[config.mk]
export PLATFORM = ihp-sg13g2
export DESIGN_NAME = wb_single_master_flat
export DESIGN_NICKNAME = d
export VERILOG_FILES = /design/src/rtl/wb_single_master_if.sv /design/src/rtl/wb_single_master.sv /design/src/flat_wrapper.sv
export SDC_FILE = /design/constraint.sdc
export NUM_CORES = 1
export LEC_CHECK = 0
export BUFFER_PORTS_ARGS = -buffer_cell sg13g2_buf_2
export CAP_MARGIN = 5
export CELL_PAD_IN_SITES_DETAIL_PLACEMENT = 0
export CELL_PAD_IN_SITES_GLOBAL_PLACEMENT = 1
export CORE_ASPECT_RATIO = 0.8
export CORE_MARGIN = 22
export CORE_UTILIZATION = 43
export DETAILED_ROUTE_END_ITERATION = 8
export PLACE_DENSITY_LB_ADDON = 0.25
export SLEW_MARGIN = 15
export SYNTH_ARGS = -nofsm -noshare
export SYNTH_HDL_FRONTEND = slang
export SYNTH_SLANG_ARGS = --single-unit
[constraint.sdc]
create_clock -name clk_i -period 8.8 [get_ports clk_i]
set_input_delay 1.76 -clock clk_i [delete_from_list [all_inputs] [get_ports clk_i]]
set_output_delay 1.76 -clock clk_i [all_outputs]
set_load 0.02 [all_outputs]
[src/rtl/wb_single_master_if.sv]
// rtl/wb_single_master_if.sv - local request/response port and Wishbone pipelined bus bundle
interface wb_single_master_if #(
  parameter int ADDR_WIDTH = 32
);
  logic                  req_i;
  logic                  req_we_i;
  logic [ADDR_WIDTH-1:0] req_adr_i;
  logic [3:0]            req_sel_i;
  logic [31:0]           req_dat_i;
  logic                  req_ready_o;
  logic                  rsp_valid_o;
  logic [31:0]           rsp_dat_o;
  logic [1:0]            rsp_status_o;
  logic                  wb_cyc_o;
  logic                  wb_stb_o;
  logic                  wb_we_o;
  logic [ADDR_WIDTH-1:0] wb_adr_o;
  logic [3:0]            wb_sel_o;
  logic [31:0]           wb_dat_o;
  logic                  wb_ack_i;
  logic                  wb_err_i;
  logic                  wb_rty_i;
  logic                  wb_stall_i;
  logic [31:0]           wb_dat_i;

  modport master (
    input  req_i, req_we_i, req_adr_i, req_sel_i, req_dat_i,
    output req_ready_o, rsp_valid_o, rsp_dat_o, rsp_status_o,
    output wb_cyc_o, wb_stb_o, wb_we_o, wb_adr_o, wb_sel_o, wb_dat_o,
    input  wb_ack_i, wb_err_i, wb_rty_i, wb_stall_i, wb_dat_i
  );

  modport slave (
    output req_i, req_we_i, req_adr_i, req_sel_i, req_dat_i,
    input  req_ready_o, rsp_valid_o, rsp_dat_o, rsp_status_o,
    input  wb_cyc_o, wb_stb_o, wb_we_o, wb_adr_o, wb_sel_o, wb_dat_o,
    output wb_ack_i, wb_err_i, wb_rty_i, wb_stall_i, wb_dat_i
  );
endinterface

[src/rtl/wb_single_master.sv]
// rtl/wb_single_master.sv - single-command Wishbone pipelined initiator with bounded retry and timeout
module wb_single_master #(
  parameter int ADDR_WIDTH = 32,
  parameter int TIMEOUT    = 255,
  parameter int MAX_RETRY  = 3
) (
  input logic                clk_i,
  input logic                rst_i,
  wb_single_master_if.master bus
);
  localparam int TW = $clog2(TIMEOUT);
  localparam int RW = (MAX_RETRY < 1) ? 1 : $clog2(MAX_RETRY + 1);

  typedef enum logic [1:0] {S_IDLE, S_STB, S_WAIT, S_BACKOFF} state_t;

  state_t state;
  state_t state_d;

  logic                  cyc_q;
  logic                  stb_q;
  logic                  we_q;
  logic [ADDR_WIDTH-1:0] adr_q;
  logic [3:0]            sel_q;
  logic [31:0]           dat_q;
  logic                  rsp_valid_q;
  logic [31:0]           rsp_dat_q;
  logic [1:0]            rsp_status_q;
  logic [RW-1:0]         retry_q;
  logic [TW-1:0]         tmo_q;

  logic       accept;
  logic       term;
  logic       timed_out;
  logic       finish;
  logic       retry_inc;
  logic       load_rdata;
  logic [1:0] status_d;

  always_ff @(posedge clk_i or posedge rst_i) begin
    if (rst_i) state <= S_IDLE;
    else       state <= state_d;
  end

  always_comb begin
    state_d    = state;
    accept     = 1'b0;
    finish     = 1'b0;
    retry_inc  = 1'b0;
    load_rdata = 1'b0;
    status_d   = 2'b00;
    term       = bus.wb_ack_i | bus.wb_err_i | bus.wb_rty_i;
    timed_out  = (tmo_q == TW'(TIMEOUT - 1));
    case (state)
      S_IDLE: begin
        if (bus.req_i) begin
          accept  = 1'b1;
          state_d = S_STB;
        end
      end
      S_STB, S_WAIT: begin
        // A termination outranks both stall and the timeout in the same cycle.
        if (term) begin
          if (bus.wb_err_i) begin
            finish   = 1'b1;
            status_d = 2'b01;
          end else if (bus.wb_rty_i) begin
            if (retry_q < RW'(MAX_RETRY)) begin
              retry_inc = 1'b1;
              state_d   = S_BACKOFF;
            end else begin
              finish   = 1'b1;
              status_d = 2'b10;
            end
          end else begin
            finish     = 1'b1;
            load_rdata = ~we_q;
          end
        end else if (timed_out) begin
          finish   = 1'b1;
          status_d = 2'b11;
        end else if (state == S_STB && !bus.wb_stall_i) begin
          state_d = S_WAIT;
        end
      end
      S_BACKOFF: state_d = S_STB;
      default:   state_d = S_IDLE;
    endcase
    if (finish) state_d = S_IDLE;
  end

  always_ff @(posedge clk_i or posedge rst_i) begin
    if (rst_i) begin
      cyc_q        <= 1'b0;
      stb_q        <= 1'b0;
      we_q         <= 1'b0;
      adr_q        <= '0;
      sel_q        <= '0;
      dat_q        <= '0;
      rsp_valid_q  <= 1'b0;
      rsp_dat_q    <= '0;
      rsp_status_q <= 2'b00;
      retry_q      <= '0;
      tmo_q        <= '0;
    end else begin
      // Bus strobes follow the next state so they stay registered outputs.
      cyc_q       <= (state_d == S_STB) || (state_d == S_WAIT);
      stb_q       <= (state_d == S_STB);
      rsp_valid_q <= finish;
      if (finish)     rsp_status_q <= status_d;
      if (load_rdata) rsp_dat_q    <= bus.wb_dat_i;
      if (accept) begin
        we_q    <= bus.req_we_i;
        adr_q   <= bus.req_adr_i;
        sel_q   <= bus.req_sel_i;
        dat_q   <= bus.req_dat_i;
        retry_q <= '0;
      end else if (retry_inc) begin
        retry_q <= retry_q + 1'b1;
      end
      if (state_d == S_STB && state != S_STB) tmo_q <= '0;
      else if (state == S_STB || state == S_WAIT) tmo_q <= tmo_q + 1'b1;
    end
  end

  assign bus.req_ready_o  = (state == S_IDLE);
  assign bus.rsp_valid_o  = rsp_valid_q;
  assign bus.rsp_dat_o    = rsp_dat_q;
  assign bus.rsp_status_o = rsp_status_q;
  assign bus.wb_cyc_o     = cyc_q;
  assign bus.wb_stb_o     = stb_q;
  assign bus.wb_we_o      = we_q;
  assign bus.wb_adr_o     = adr_q;
  assign bus.wb_sel_o     = sel_q;
  assign bus.wb_dat_o     = dat_q;
endmodule

[src/flat_wrapper.sv]
// flat-port wrapper written by rule: the top's interface ports become plain ports
module wb_single_master_flat 
#(
  parameter int ADDR_WIDTH = 32,
  parameter int TIMEOUT    = 255,
  parameter int MAX_RETRY  = 3
)
  (clk_i, rst_i, bus_req_i, bus_req_we_i, bus_req_adr_i, bus_req_sel_i, bus_req_dat_i, bus_req_ready_o, bus_rsp_valid_o, bus_rsp_dat_o, bus_rsp_status_o, bus_wb_cyc_o, bus_wb_stb_o, bus_wb_we_o, bus_wb_adr_o, bus_wb_sel_o, bus_wb_dat_o, bus_wb_ack_i, bus_wb_err_i, bus_wb_rty_i, bus_wb_stall_i, bus_wb_dat_i);
  wb_single_master_if #(.ADDR_WIDTH(ADDR_WIDTH)) bus_i ();
  input logic clk_i;
  input logic rst_i;
  input wire logic [$bits(bus_i.req_i)-1:0] bus_req_i;
  input wire logic [$bits(bus_i.req_we_i)-1:0] bus_req_we_i;
  input wire logic [$bits(bus_i.req_adr_i)-1:0] bus_req_adr_i;
  input wire logic [$bits(bus_i.req_sel_i)-1:0] bus_req_sel_i;
  input wire logic [$bits(bus_i.req_dat_i)-1:0] bus_req_dat_i;
  output wire logic [$bits(bus_i.req_ready_o)-1:0] bus_req_ready_o;
  output wire logic [$bits(bus_i.rsp_valid_o)-1:0] bus_rsp_valid_o;
  output wire logic [$bits(bus_i.rsp_dat_o)-1:0] bus_rsp_dat_o;
  output wire logic [$bits(bus_i.rsp_status_o)-1:0] bus_rsp_status_o;
  output wire logic [$bits(bus_i.wb_cyc_o)-1:0] bus_wb_cyc_o;
  output wire logic [$bits(bus_i.wb_stb_o)-1:0] bus_wb_stb_o;
  output wire logic [$bits(bus_i.wb_we_o)-1:0] bus_wb_we_o;
  output wire logic [$bits(bus_i.wb_adr_o)-1:0] bus_wb_adr_o;
  output wire logic [$bits(bus_i.wb_sel_o)-1:0] bus_wb_sel_o;
  output wire logic [$bits(bus_i.wb_dat_o)-1:0] bus_wb_dat_o;
  input wire logic [$bits(bus_i.wb_ack_i)-1:0] bus_wb_ack_i;
  input wire logic [$bits(bus_i.wb_err_i)-1:0] bus_wb_err_i;
  input wire logic [$bits(bus_i.wb_rty_i)-1:0] bus_wb_rty_i;
  input wire logic [$bits(bus_i.wb_stall_i)-1:0] bus_wb_stall_i;
  input wire logic [$bits(bus_i.wb_dat_i)-1:0] bus_wb_dat_i;
  assign bus_i.req_i = bus_req_i;
  assign bus_i.req_we_i = bus_req_we_i;
  assign bus_i.req_adr_i = bus_req_adr_i;
  assign bus_i.req_sel_i = bus_req_sel_i;
  assign bus_i.req_dat_i = bus_req_dat_i;
  assign bus_req_ready_o = bus_i.req_ready_o;
  assign bus_rsp_valid_o = bus_i.rsp_valid_o;
  assign bus_rsp_dat_o = bus_i.rsp_dat_o;
  assign bus_rsp_status_o = bus_i.rsp_status_o;
  assign bus_wb_cyc_o = bus_i.wb_cyc_o;
  assign bus_wb_stb_o = bus_i.wb_stb_o;
  assign bus_wb_we_o = bus_i.wb_we_o;
  assign bus_wb_adr_o = bus_i.wb_adr_o;
  assign bus_wb_sel_o = bus_i.wb_sel_o;
  assign bus_wb_dat_o = bus_i.wb_dat_o;
  assign bus_i.wb_ack_i = bus_wb_ack_i;
  assign bus_i.wb_err_i = bus_wb_err_i;
  assign bus_i.wb_rty_i = bus_wb_rty_i;
  assign bus_i.wb_stall_i = bus_wb_stall_i;
  assign bus_i.wb_dat_i = bus_wb_dat_i;
  wb_single_master #(.ADDR_WIDTH(ADDR_WIDTH), .TIMEOUT(TIMEOUT), .MAX_RETRY(MAX_RETRY)) u_core (.clk_i(clk_i), .rst_i(rst_i), .bus(bus_i));
endmodule
==> flow_metrics.tcl, run 1 <==
set metrics [dict create \
    status "finished with violations" \
    place.gp.congestion 0.609 \
    timing.hold.ws_ns 0.299 \
    path_buf_inv 5 \
    skew_ns 0.00972 \
    path_class "in2reg" \
    grt_pass1_wl_mm 29.2 \
    final_common_cell "buf_2" \
    setup_viol 0 \
    rsz0062_at_grt "false" \
    crit_chain "buf_2 > nand2_1 > buf_1 > buf_1 > buf_1 > buf_1 > mux2_1" \
    worst_slew_pin_slew_ns 0.384 \
    hold_depth 2 \
    cap_violations 0 \
    die_w_um 202 \
    relSlewSlack_pct 84.7 \
    syn_inst 313 \
    hp-start "u_core.bus.rsp_status_o[1]" \
    grt_pass1_vias 3841 \
    path_common_cell "buf_1" \
    period_minus_slack_ns 2.80 \
    clk_latency_ns 0.37 \
    layout_common_cells "214 x buf_2, 118 x dfrbpq_1, 101 x mux2_1" \
    slowest_stage "buf_1" \
    violations "max-fanout violations" \
    num_rows 33 \
    clk_pin_slew_ns 0.02 \
    seq_area_frac_synth_pct 67.0 \
    fillers 943 \
    period_share_pct 31.8 \
    path_delay_family "buffers and inverters" \
    max-clock-path-buffers 3 \
    pin_count 215 \
    drv_fanout 1 \
    holdPathEnd "u_core.bus.rsp_status_o[1]" \
    vias 3339 \
    first_iter_violations 93 \
    grt_usage_pct 7.74 \
    cts_root_buf "buf_8" \
    required_ns 9.04 \
    clkSinkCount 118 \
    cpPeakStageDelay_ns 0.25 \
    ys_warn_count 1 \
    start_util_pct 43.8 \
    ctsHoldBuffers 0 \
    cp-end-kind "flop" \
    hold_viol 0 \
    dp_hpwl_mm 15.8 \
    fmax_mhz 358 \
    drive_above_1_share_pct 43.3 \
    p_per_area_mw_per_mm2 208 \
    die_h_um 171 \
    cp_data_arrival_time_ns 3.04 \
    htree_levels 5 \
    cts_resized 0 \
    final_antenna_net_count 0 \
    start_kind "input port" \
    wl_per_cell_um 33.0 \
    synth.distinct_cells 23 \
    worst_hold_path_type "reg2reg" \
    die_area_sq_mm 0.0345 \
    wirelength_mm 20.1 \
    worst-path-max-fanout 8 \
    port_buffers 214 \
    antenna_found_initial 0 \
    cts_tree "done" \
    fin_nets 708 \
    drt-pass1-iter-count 4 \
    rr_startpoint "u_core.state[0]" \
    drc 0 \
    antenna_cells 0 \
    cts.repair_timing.setup_buffer_count 0 \
    grt_max_degree 17 \
    setup_tns_ns 0 \
    ys_ff_latch 118 \
    vias_per_cell 5.49 \
    area_delta_synth_final_pct 40.6 \
    avgSynthCellArea_sq_um 27.5 \
    slew_viol_final 0 \
    netlist_area_sq_mm 0.00862 \
    syn-num-nets 421 \
    nWellTaps 0 \
    core_area_sq_mm 0.0197 \
    cts_made_buffers 49 \
    r2r_cells 7 \
    vdd_drop_max_v 0.00175 \
    p_leak_uw 0.587 \
    r2r_end "u_core.bus.wb_dat_o[13]" \
    gr-total-overflow 0 \
    ff2ff_setup_slack_ns 7.12 \
]
## registers in the layout (all words and copies together), names as in the netlist, 2 cells and up
signal / flops
u_core.bus.rsp_dat_o: 32
u_core.bus.rsp_status_o: 2
u_core.bus.wb_adr_o: 32
u_core.bus.wb_dat_o: 32
u_core.bus.wb_sel_o: 4
u_core.retry_q: 2
u_core.state: 2
u_core.tmo_q: 8
## final cells by class
| type | count | area, sq um | area share [%] |
|---|---|---|---|
| flip-flops and latches | 118 | 5780 | 47.7 |
| multi-input cells | 172 | 2530 | 20.8 |
| repair buffers | 251 | 2210 | 18.2 |
| clock buffers | 49 | 1500 | 12.4 |
| clock inverters | 10 | 54.4 | 0.449 |
| inverters | 8 | 43.5 | 0.359 |
## cells in the mapped netlist (all sizes together)
| library cell | n | area [sq um] |
|---|---|---|
| a21oi | 5 | 45.4 |
| a221oi | 1 | 14.5 |
| a22oi | 7 | 75.9 |
| and2 | 4 | 36.3 |
| and3 | 1 | 12.7 |
| buf | 15 | 272 |
| dfrbpq | 118 | 5780 |
| inv | 8 | 43.5 |
| mux2 | 101 | 1830 |
| nand2 | 13 | 94.3 |
| nand2b | 4 | 36.3 |
| nand3 | 5 | 45.4 |
| nand4 | 1 | 10.9 |
| nor2 | 4 | 29.0 |
| nor2b | 3 | 27.2 |
| nor3 | 2 | 18.1 |
| nor4 | 1 | 10.9 |
| o21ai | 10 | 90.7 |
| or4 | 2 | 29.0 |
| xnor2 | 5 | 72.6 |
| xor2 | 3 | 43.5 |
## through the flow
stage          area [sq um]  cells  setup slack [ns]  total power, uW  utilization, %
3_3_place_gp          10600    549              5.69             1780            53.6
3_5_place_dp          10600    549              5.62             1790            53.6
4_1_cts               12100    608              5.99             2550            61.5
6_report              12100    608              6.00             2520            61.5
5_1_grt               12100    608              5.90             2630            61.5
2_1_floorplan          8620    313              4.81             1520               -
## worst register-to-register path, stage delays in order (launching register included)
cell and delay [ns]:
dfrbpq_1 0.25, nor2_1 0.09, nand2_1 0.18, buf_1 0.18
buf_1 0.19, buf_1 0.20, buf_1 0.25, mux2_1 0.22
## power breakdown
group	internal (uW)	total (uW)	switching (uW)
combinational	296	613	317
sequential	1070	1160	87.0
clock	541	751	209
## kinds of logic (layout without fill, tap and decap cells)
kind of cell / count (synthesis) / after routing / synth area share, %
XOR/XNOR: 8 / 8 / 1.35
multiplexers: 101 / 101 / 21.3
AND/OR/NAND/NOR: 40 / 40 / 4.06
flip-flops: 118 / 118 / 67.0
buffers and inverters: 23 / 318 / 3.66
AO/OA/AOI/OAI: 23 / 23 / 2.63
## layer usage
layer | wire length [um] | GRT usage (%) | part of all wire [%]
Metal4 | 30 | 0 | 0.15
Metal5 | 0 | 0 | 0
Metal3 | 9700 | 13.6 | 48
Metal2 | 10300 | 17.8 | 52
## worst max path at each step
stage	end	from	slack (ns)	cells past startpoint
after floorplan	u_core.bus.rsp_dat_o[0]	rst_i	4.81	1
after global placement	u_core.bus.wb_dat_o[18]	bus_req_i	5.69	7
after detailed placement	u_core.bus.wb_dat_o[13]	bus_req_i	5.62	7
after CTS	u_core.bus.wb_dat_o[13]	bus_req_i	5.99	7
after global routing	u_core.bus.wb_dat_o[13]	bus_req_i	5.90	7
final	u_core.bus.wb_dat_o[13]	bus_req_i	6.00	7
Note: power is estimated with default switching activity, not from simulation.
==> run 2: changes to the inputs <==
--- a/config.mk
+++ b/config.mk
@@ -11,7 +11,7 @@
 export CELL_PAD_IN_SITES_GLOBAL_PLACEMENT = 1
 export CORE_ASPECT_RATIO = 0.8
 export CORE_MARGIN = 22
-export CORE_UTILIZATION = 43
+export CORE_UTILIZATION = 36
 export DETAILED_ROUTE_END_ITERATION = 8
 export PLACE_DENSITY_LB_ADDON = 0.25
 export SLEW_MARGIN = 15
==> constraint.sdc (replaced) <==
create_clock -name clk_i -period 2.39 [get_ports clk_i]
set_input_delay 0.478 -clock clk_i [delete_from_list [all_inputs] [get_ports clk_i]]
set_output_delay 0.478 -clock clk_i [all_outputs]
set_load 0.02 [all_outputs]
==> run 2 against run 1 <==
  * The run still ends with max-fanout violations unresolved
  * Non-clock buffer count is 3 higher
  * Count of clock-buffer cells in the layout stayed put
  * Sequential share of layout area is 0.11 points lower
  * Critical path depth is 1 lower
  * Die area is 15% higher
  * Flip-flop and latch count stayed put
  * Setup slack worse by 5.1 ns
  * Global-route usage is 0.83 points lower
  * Critical path type is now reg2reg
  * Largest power group unchanged
  * Highest routed layer unchanged
==> flow_metrics.tcl, run 2 (synthesis gave the netlist of run 1 again) <==
set metrics [dict create \
    setup_viol 0 \
    drt-pass1-iter-count 4 \
    die_h_um 182 \
    ff2ff_setup_slack_ns 0.90 \
    area_delta_synth_final_pct 40.9 \
    fmax_mhz 673 \
    gr-total-overflow 0 \
    worst_slew_pin_slew_ns 0.351 \
    crit_chain "buf_1 > nor2_1 > nand2_1 > buf_1 > buf_1 > mux2_1" \
    wirelength_mm 20.5 \
    hp-start "u_core.bus.rsp_status_o[0]" \
    cts_root_buf "buf_8" \
    relSlewSlack_pct 86.0 \
    fin_nets 711 \
    ctsHoldBuffers 0 \
    status "finished with violations" \
    dp_hpwl_mm 16.5 \
    max-clock-path-buffers 3 \
    slowest_stage "nand2_1" \
    antenna_cells 0 \
    path_delay_family "buffers and inverters" \
    clkSinkCount 118 \
    rr_startpoint "u_core.state[1]" \
    nWellTaps 0 \
    vias 3391 \
    grt_pass1_wl_mm 30.2 \
    cts.repair_timing.setup_buffer_count 0 \
    num_rows 36 \
    cts_made_buffers 49 \
    grt_usage_pct 6.91 \
    hold_depth 2 \
    final_common_cell "buf_2" \
    rsz0062_at_grt "false" \
    clk_pin_slew_ns 0.02 \
    path_class "reg2reg" \
    timing.hold.ws_ns 0.300 \
    slew_viol_final 0 \
    worst-path-max-fanout 8 \
    wl_per_cell_um 33.5 \
    die_w_um 217 \
    cts_tree "done" \
    violations "max-fanout violations" \
    period_minus_slack_ns 1.49 \
    p_per_area_mw_per_mm2 766 \
    period_share_pct 62.1 \
    p_leak_uw 0.821 \
    cts_resized 0 \
    drive_above_1_share_pct 43.7 \
    path_depth 6 \
    fin_util_pct 51.7 \
    port_buffers 214 \
    cpPeakStageDelay_ns 0.30 \
    path_common_cell "buf_1" \
    path_buf_inv 3 \
    place.gp.congestion 0.599 \
    grt_pass1_vias 3895 \
    hold_viol 0 \
    die_area_sq_mm 0.0396 \
    first_iter_violations 96 \
    r2r_end "u_core.bus.wb_adr_o[22]" \
    setup_tns_ns 0 \
    holdPathEnd "u_core.bus.rsp_status_o[0]" \
    core_area_sq_mm 0.0235 \
    drc 0 \
    layout_common_cells "217 x buf_2, 118 x dfrbpq_1, 101 x mux2_1" \
    final_antenna_net_count 0 \
    grt_max_degree 17 \
    r2r_cells 6 \
    start_kind "flop" \
    clk_latency_ns 0.36 \
    drv_fanout 1 \
    antenna_found_initial 0 \
    cp_data_arrival_time_ns 1.72 \
    vdd_drop_max_v 0.00623 \
    vias_per_cell 5.55 \
    cp-end-kind "flop" \
    htree_levels 5 \
    fillers 1253 \
    pin_count 215 \
    skew_ns 0.00614 \
    cap_violations 0 \
    worst_hold_path_type "reg2reg" \
    required_ns 2.63 \
    start_util_pct 36.7 \
]
run 2: how the worst max path moves through the flow:
| stage | from | endpoint | slack [ns] |
|---|---|---|---|
| final | u_core.state[1] | u_core.bus.wb_adr_o[22] | 0.90 |
| after CTS | u_core.state[1] | u_core.bus.wb_dat_o[14] | 0.86 |
| after floorplan | rst_i | u_core.bus.rsp_dat_o[0] | 0.67 |
| after global routing | u_core.state[1] | u_core.bus.wb_adr_o[22] | 0.75 |
| after global placement | bus_wb_rty_i | u_core.bus.rsp_dat_o[21] | 0.83 |
| after detailed placement | bus_req_i | u_core.bus.wb_adr_o[22] | 0.78 |
run 2: power by group:
group	internal [uW]	switching [uW]
Combinational	1090	1180
Clock	1990	772
Sequential	3950	315
Total	7040	2260
run 2: cell type report:
cell class,count,area (sq um),area share (%)
sequential,118,5780,47.6
timing repair buffer,254,2240,18.4
inverter,8,45.4,0.373
clock buffer,49,1500,12.4
clock inverter,10,54.4,0.448
multi-input combinational,172,2530,20.8
run 2: worst register-to-register path: stages (launching register included):
cell and delay, ns:
dfrbpq_1 0.18, buf_1 0.14, nor2_1 0.12, nand2_1 0.30, buf_1 0.24, buf_1 0.22
mux2_1 0.18
run 2: stage by stage:
step                      setup WS (ns)  instances  total power, uW  area [sq um]
after floorplan                   0.670        313             5580          8620
after global placement            0.827        552             6580         10600
after detailed placement          0.783        552             6590         10600
after CTS                         0.858        611             9400         12100
after global routing              0.754        611             9700         12100
final                             0.905        611             9300         12100
run 2: metal layers:
metal	vias up	GRT usage, %	routed length (um)
Metal5	-	0	0
Metal2	1586	15.5	10400
Metal3	18	12.4	10000
Metal1	1787	-	-
Metal4	0	0	62
==> run 3: changes to the inputs <==
==> constraint.sdc (replaced) <==
create_clock -name clk_i -period 1.2 [get_ports clk_i]
set_input_delay 0.24 -clock clk_i [delete_from_list [all_inputs] [get_ports clk_i]]
set_output_delay 0.24 -clock clk_i [all_outputs]
set_load 0.02 [all_outputs]
==> run 3 against run 2 <==
  * Clock skew fell by 0.0019 ns
  * Routed wire length fell by 2.4%
  * Non-clock buffer count rose by 7
  * Core utilization rose by 0.55 points
  * Largest power group unchanged
  * Worst hold slack got worse by 0.23 ns
  * The flow still finishes with violations (max-fanout violations)
==> flow_metrics.tcl, run 3 (synthesis gave the netlist of run 1 again) <==
set metrics [dict create \
    crit_chain "nor2_1 > buf_2" \
    status "finished with violations" \
    p_per_area_mw_per_mm2 1510 \
    clkSinkCount 118 \
    cts_tree "done" \
    power.share.clock_pct 29.6 \
    num_rows 36 \
    rr_startpoint "u_core.state[0]" \
    slew_viol_final 0 \
    grt_max_degree 17 \
    cts_made_buffers 49 \
    hold_depth 2 \
    period_minus_slack_ns 1.12 \
    dp_hpwl_mm 16.0 \
    setup_slack_ns 0.0773 \
    grt_use_metal2_pct 15.9 \
    die_w_um 217 \
    drt-pass1-iter-count 4 \
    layout_common_cells "230 x buf_2, 118 x dfrbpq_1, 101 x mux2_1" \
    die_area_sq_mm 0.0396 \
    core_area_sq_mm 0.0235 \
    relSlewSlack_pct 90.0 \
    skew_ns 0.00428 \
    setup_viol 0 \
    vdd_drop_max_v 0.0210 \
    first_iter_violations 129 \
    pin_count 215 \
    drc 0 \
    drv_fanout 1 \
    hp-start "bus_wb_dat_i[20]" \
    vias_per_cell 5.36 \
    grt_pass1_vias 3860 \
    wl_per_cell_um 32.3 \
    holdPathEnd "u_core.bus.rsp_dat_o[20]" \
    p_seq_share_pct 45.9 \
    fillers 1270 \
    max-clock-path-buffers 3 \
    place.gp.congestion 0.605 \
    use_metal4_pct 0 \
    cp-end-kind "output port" \
    fin_nets 718 \
    intPower_uw 14100 \
    cts_root_buf "buf_8" \
    final_common_cell "buf_2" \
    nWellTaps 0 \
    p_leak_uw 0.811 \
    cp_data_arrival_time_ns 0.88 \
    path_buf_inv 1 \
    violations "max-fanout violations" \
    clk_latency_ns 0.36 \
    port_buffers 214 \
    fmax_mhz 891 \
    sw_frac_of_total_pct 24.0 \
    grt_pass1_wl_mm 29.5 \
    ff2ff_setup_slack_ns 0.08 \
    gr-total-overflow 0 \
    hold_viol 0 \
    metal3_usage_pct 11.7 \
    worst-path-max-fanout 7 \
    start_kind "flop" \
    dp_worst_setup_slack_ns 0.0624 \
    multi_input_area_sq_mm 0.00253 \
    ctsHoldBuffers 0 \
    p_comb_share_pct 24.5 \
    r2r_cells 5 \
    htree_levels 5 \
    path_delay_family "flip-flops" \
    antenna_cells 0 \
    worst_slew_pin_slew_ns 0.250 \
    cts.repair_timing.setup_buffer_count 0 \
    clk_pin_slew_ns 0.02 \
    setup_tns_ns 0 \
    antenna_found_initial 0 \
    grt-busiest-layer "Metal2" \
    grt_usage_pct 6.78 \
    slowest_stage "dfrbpq_1" \
    vias 3311 \
    r2r_end "u_core.bus.rsp_dat_o[12]" \
    p_sw_uw 4440 \
    final_antenna_net_count 0 \
    final-seq-area_sq_mm 0.00578 \
    required_ns 0.96 \
    wirelength_mm 20.0 \
    drive_above_1_share_pct 46.1 \
    rsz0062_at_grt "false" \
    cpPeakStageDelay_ns 0.24 \
    path_class "reg2out" \
    start_util_pct 36.7 \
    area_delta_synth_final_pct 42.4 \
    cap_violations 0 \
    period_share_pct 93.6 \
    die_h_um 182 \
    worst_hold_path_type "in2reg" \
]
==> run 3: worst max-delay path by stage <==
stage                    startpoint                  endpoint  slack (ns)  cells after the start
floorplan           u_core.state[0]   u_core.bus.rsp_dat_o[0]        0.10                      6
global placement       bus_wb_rty_i  u_core.bus.rsp_dat_o[26]         0.1                      6
detailed placement  u_core.state[0]    u_core.bus.wb_dat_o[9]        0.06                      5
CTS                 u_core.state[0]    u_core.bus.wb_dat_o[9]        0.05                      5
global route        u_core.state[0]           bus_req_ready_o       0.003                      2
finish              u_core.state[0]           bus_req_ready_o        0.08                      2
==> run 3: power groups by stage <==
stage / registers, uW / logic (uW) / clock network, uW
finish: 8500 / 4520 / 5480
global route: 8660 / 4880 / 5770
CTS: 8530 / 4630 / 5550
detailed placement: 8540 / 4610 / 0
global placement: 8500 / 4610 / 0
floorplan: 9410 / 1700 / 0
==> run 3: repair_timing <==
action,CTS,global route
resized for setup,0,3
endpoints found under the setup margin,0,15
endpoints found under the hold margin,0,0
==> run 3: final cells by class <==
cell class / instances / area share (%)
Timing Repair Buffer: 261 / 19.2
Inverter: 8 / 0.399
Multi-Input combinational cell: 172 / 20.6
Sequential cell: 118 / 47.1
Clock inverter: 10 / 0.443
Clock buffer: 49 / 12.3
==> run 3: metrics by stage <==
| stage | cell area [sq um] | cells | total power [uW] | hold WS (ns) | util [%] |
|---|---|---|---|---|---|
| 2_1_floorplan | 8630 | 313 | 11100 | 0.263 | - |
| 5_1_grt | 12300 | 618 | 19300 | 0.0277 | 52.2 |
| 6_report | 12300 | 618 | 18500 | 0.0671 | 52.2 |
| 3_3_place_gp | 10700 | 559 | 13100 | 0.283 | 45.5 |
| 4_1_cts | 12300 | 618 | 18700 | 0.0417 | 52.2 |
| 3_5_place_dp | 10700 | 559 | 13100 | 0.290 | 45.5 |
==> run 3: metal layers <==
layer | wire, um | vias to the layer above | part of all wire [%]
Metal1 | - | 1803 | -
Metal2 | 10700 | 1495 | 54
Metal3 | 9200 | 13 | 46
Metal4 | 52 | 0 | 0.26
Metal5 | 0 | - | 0
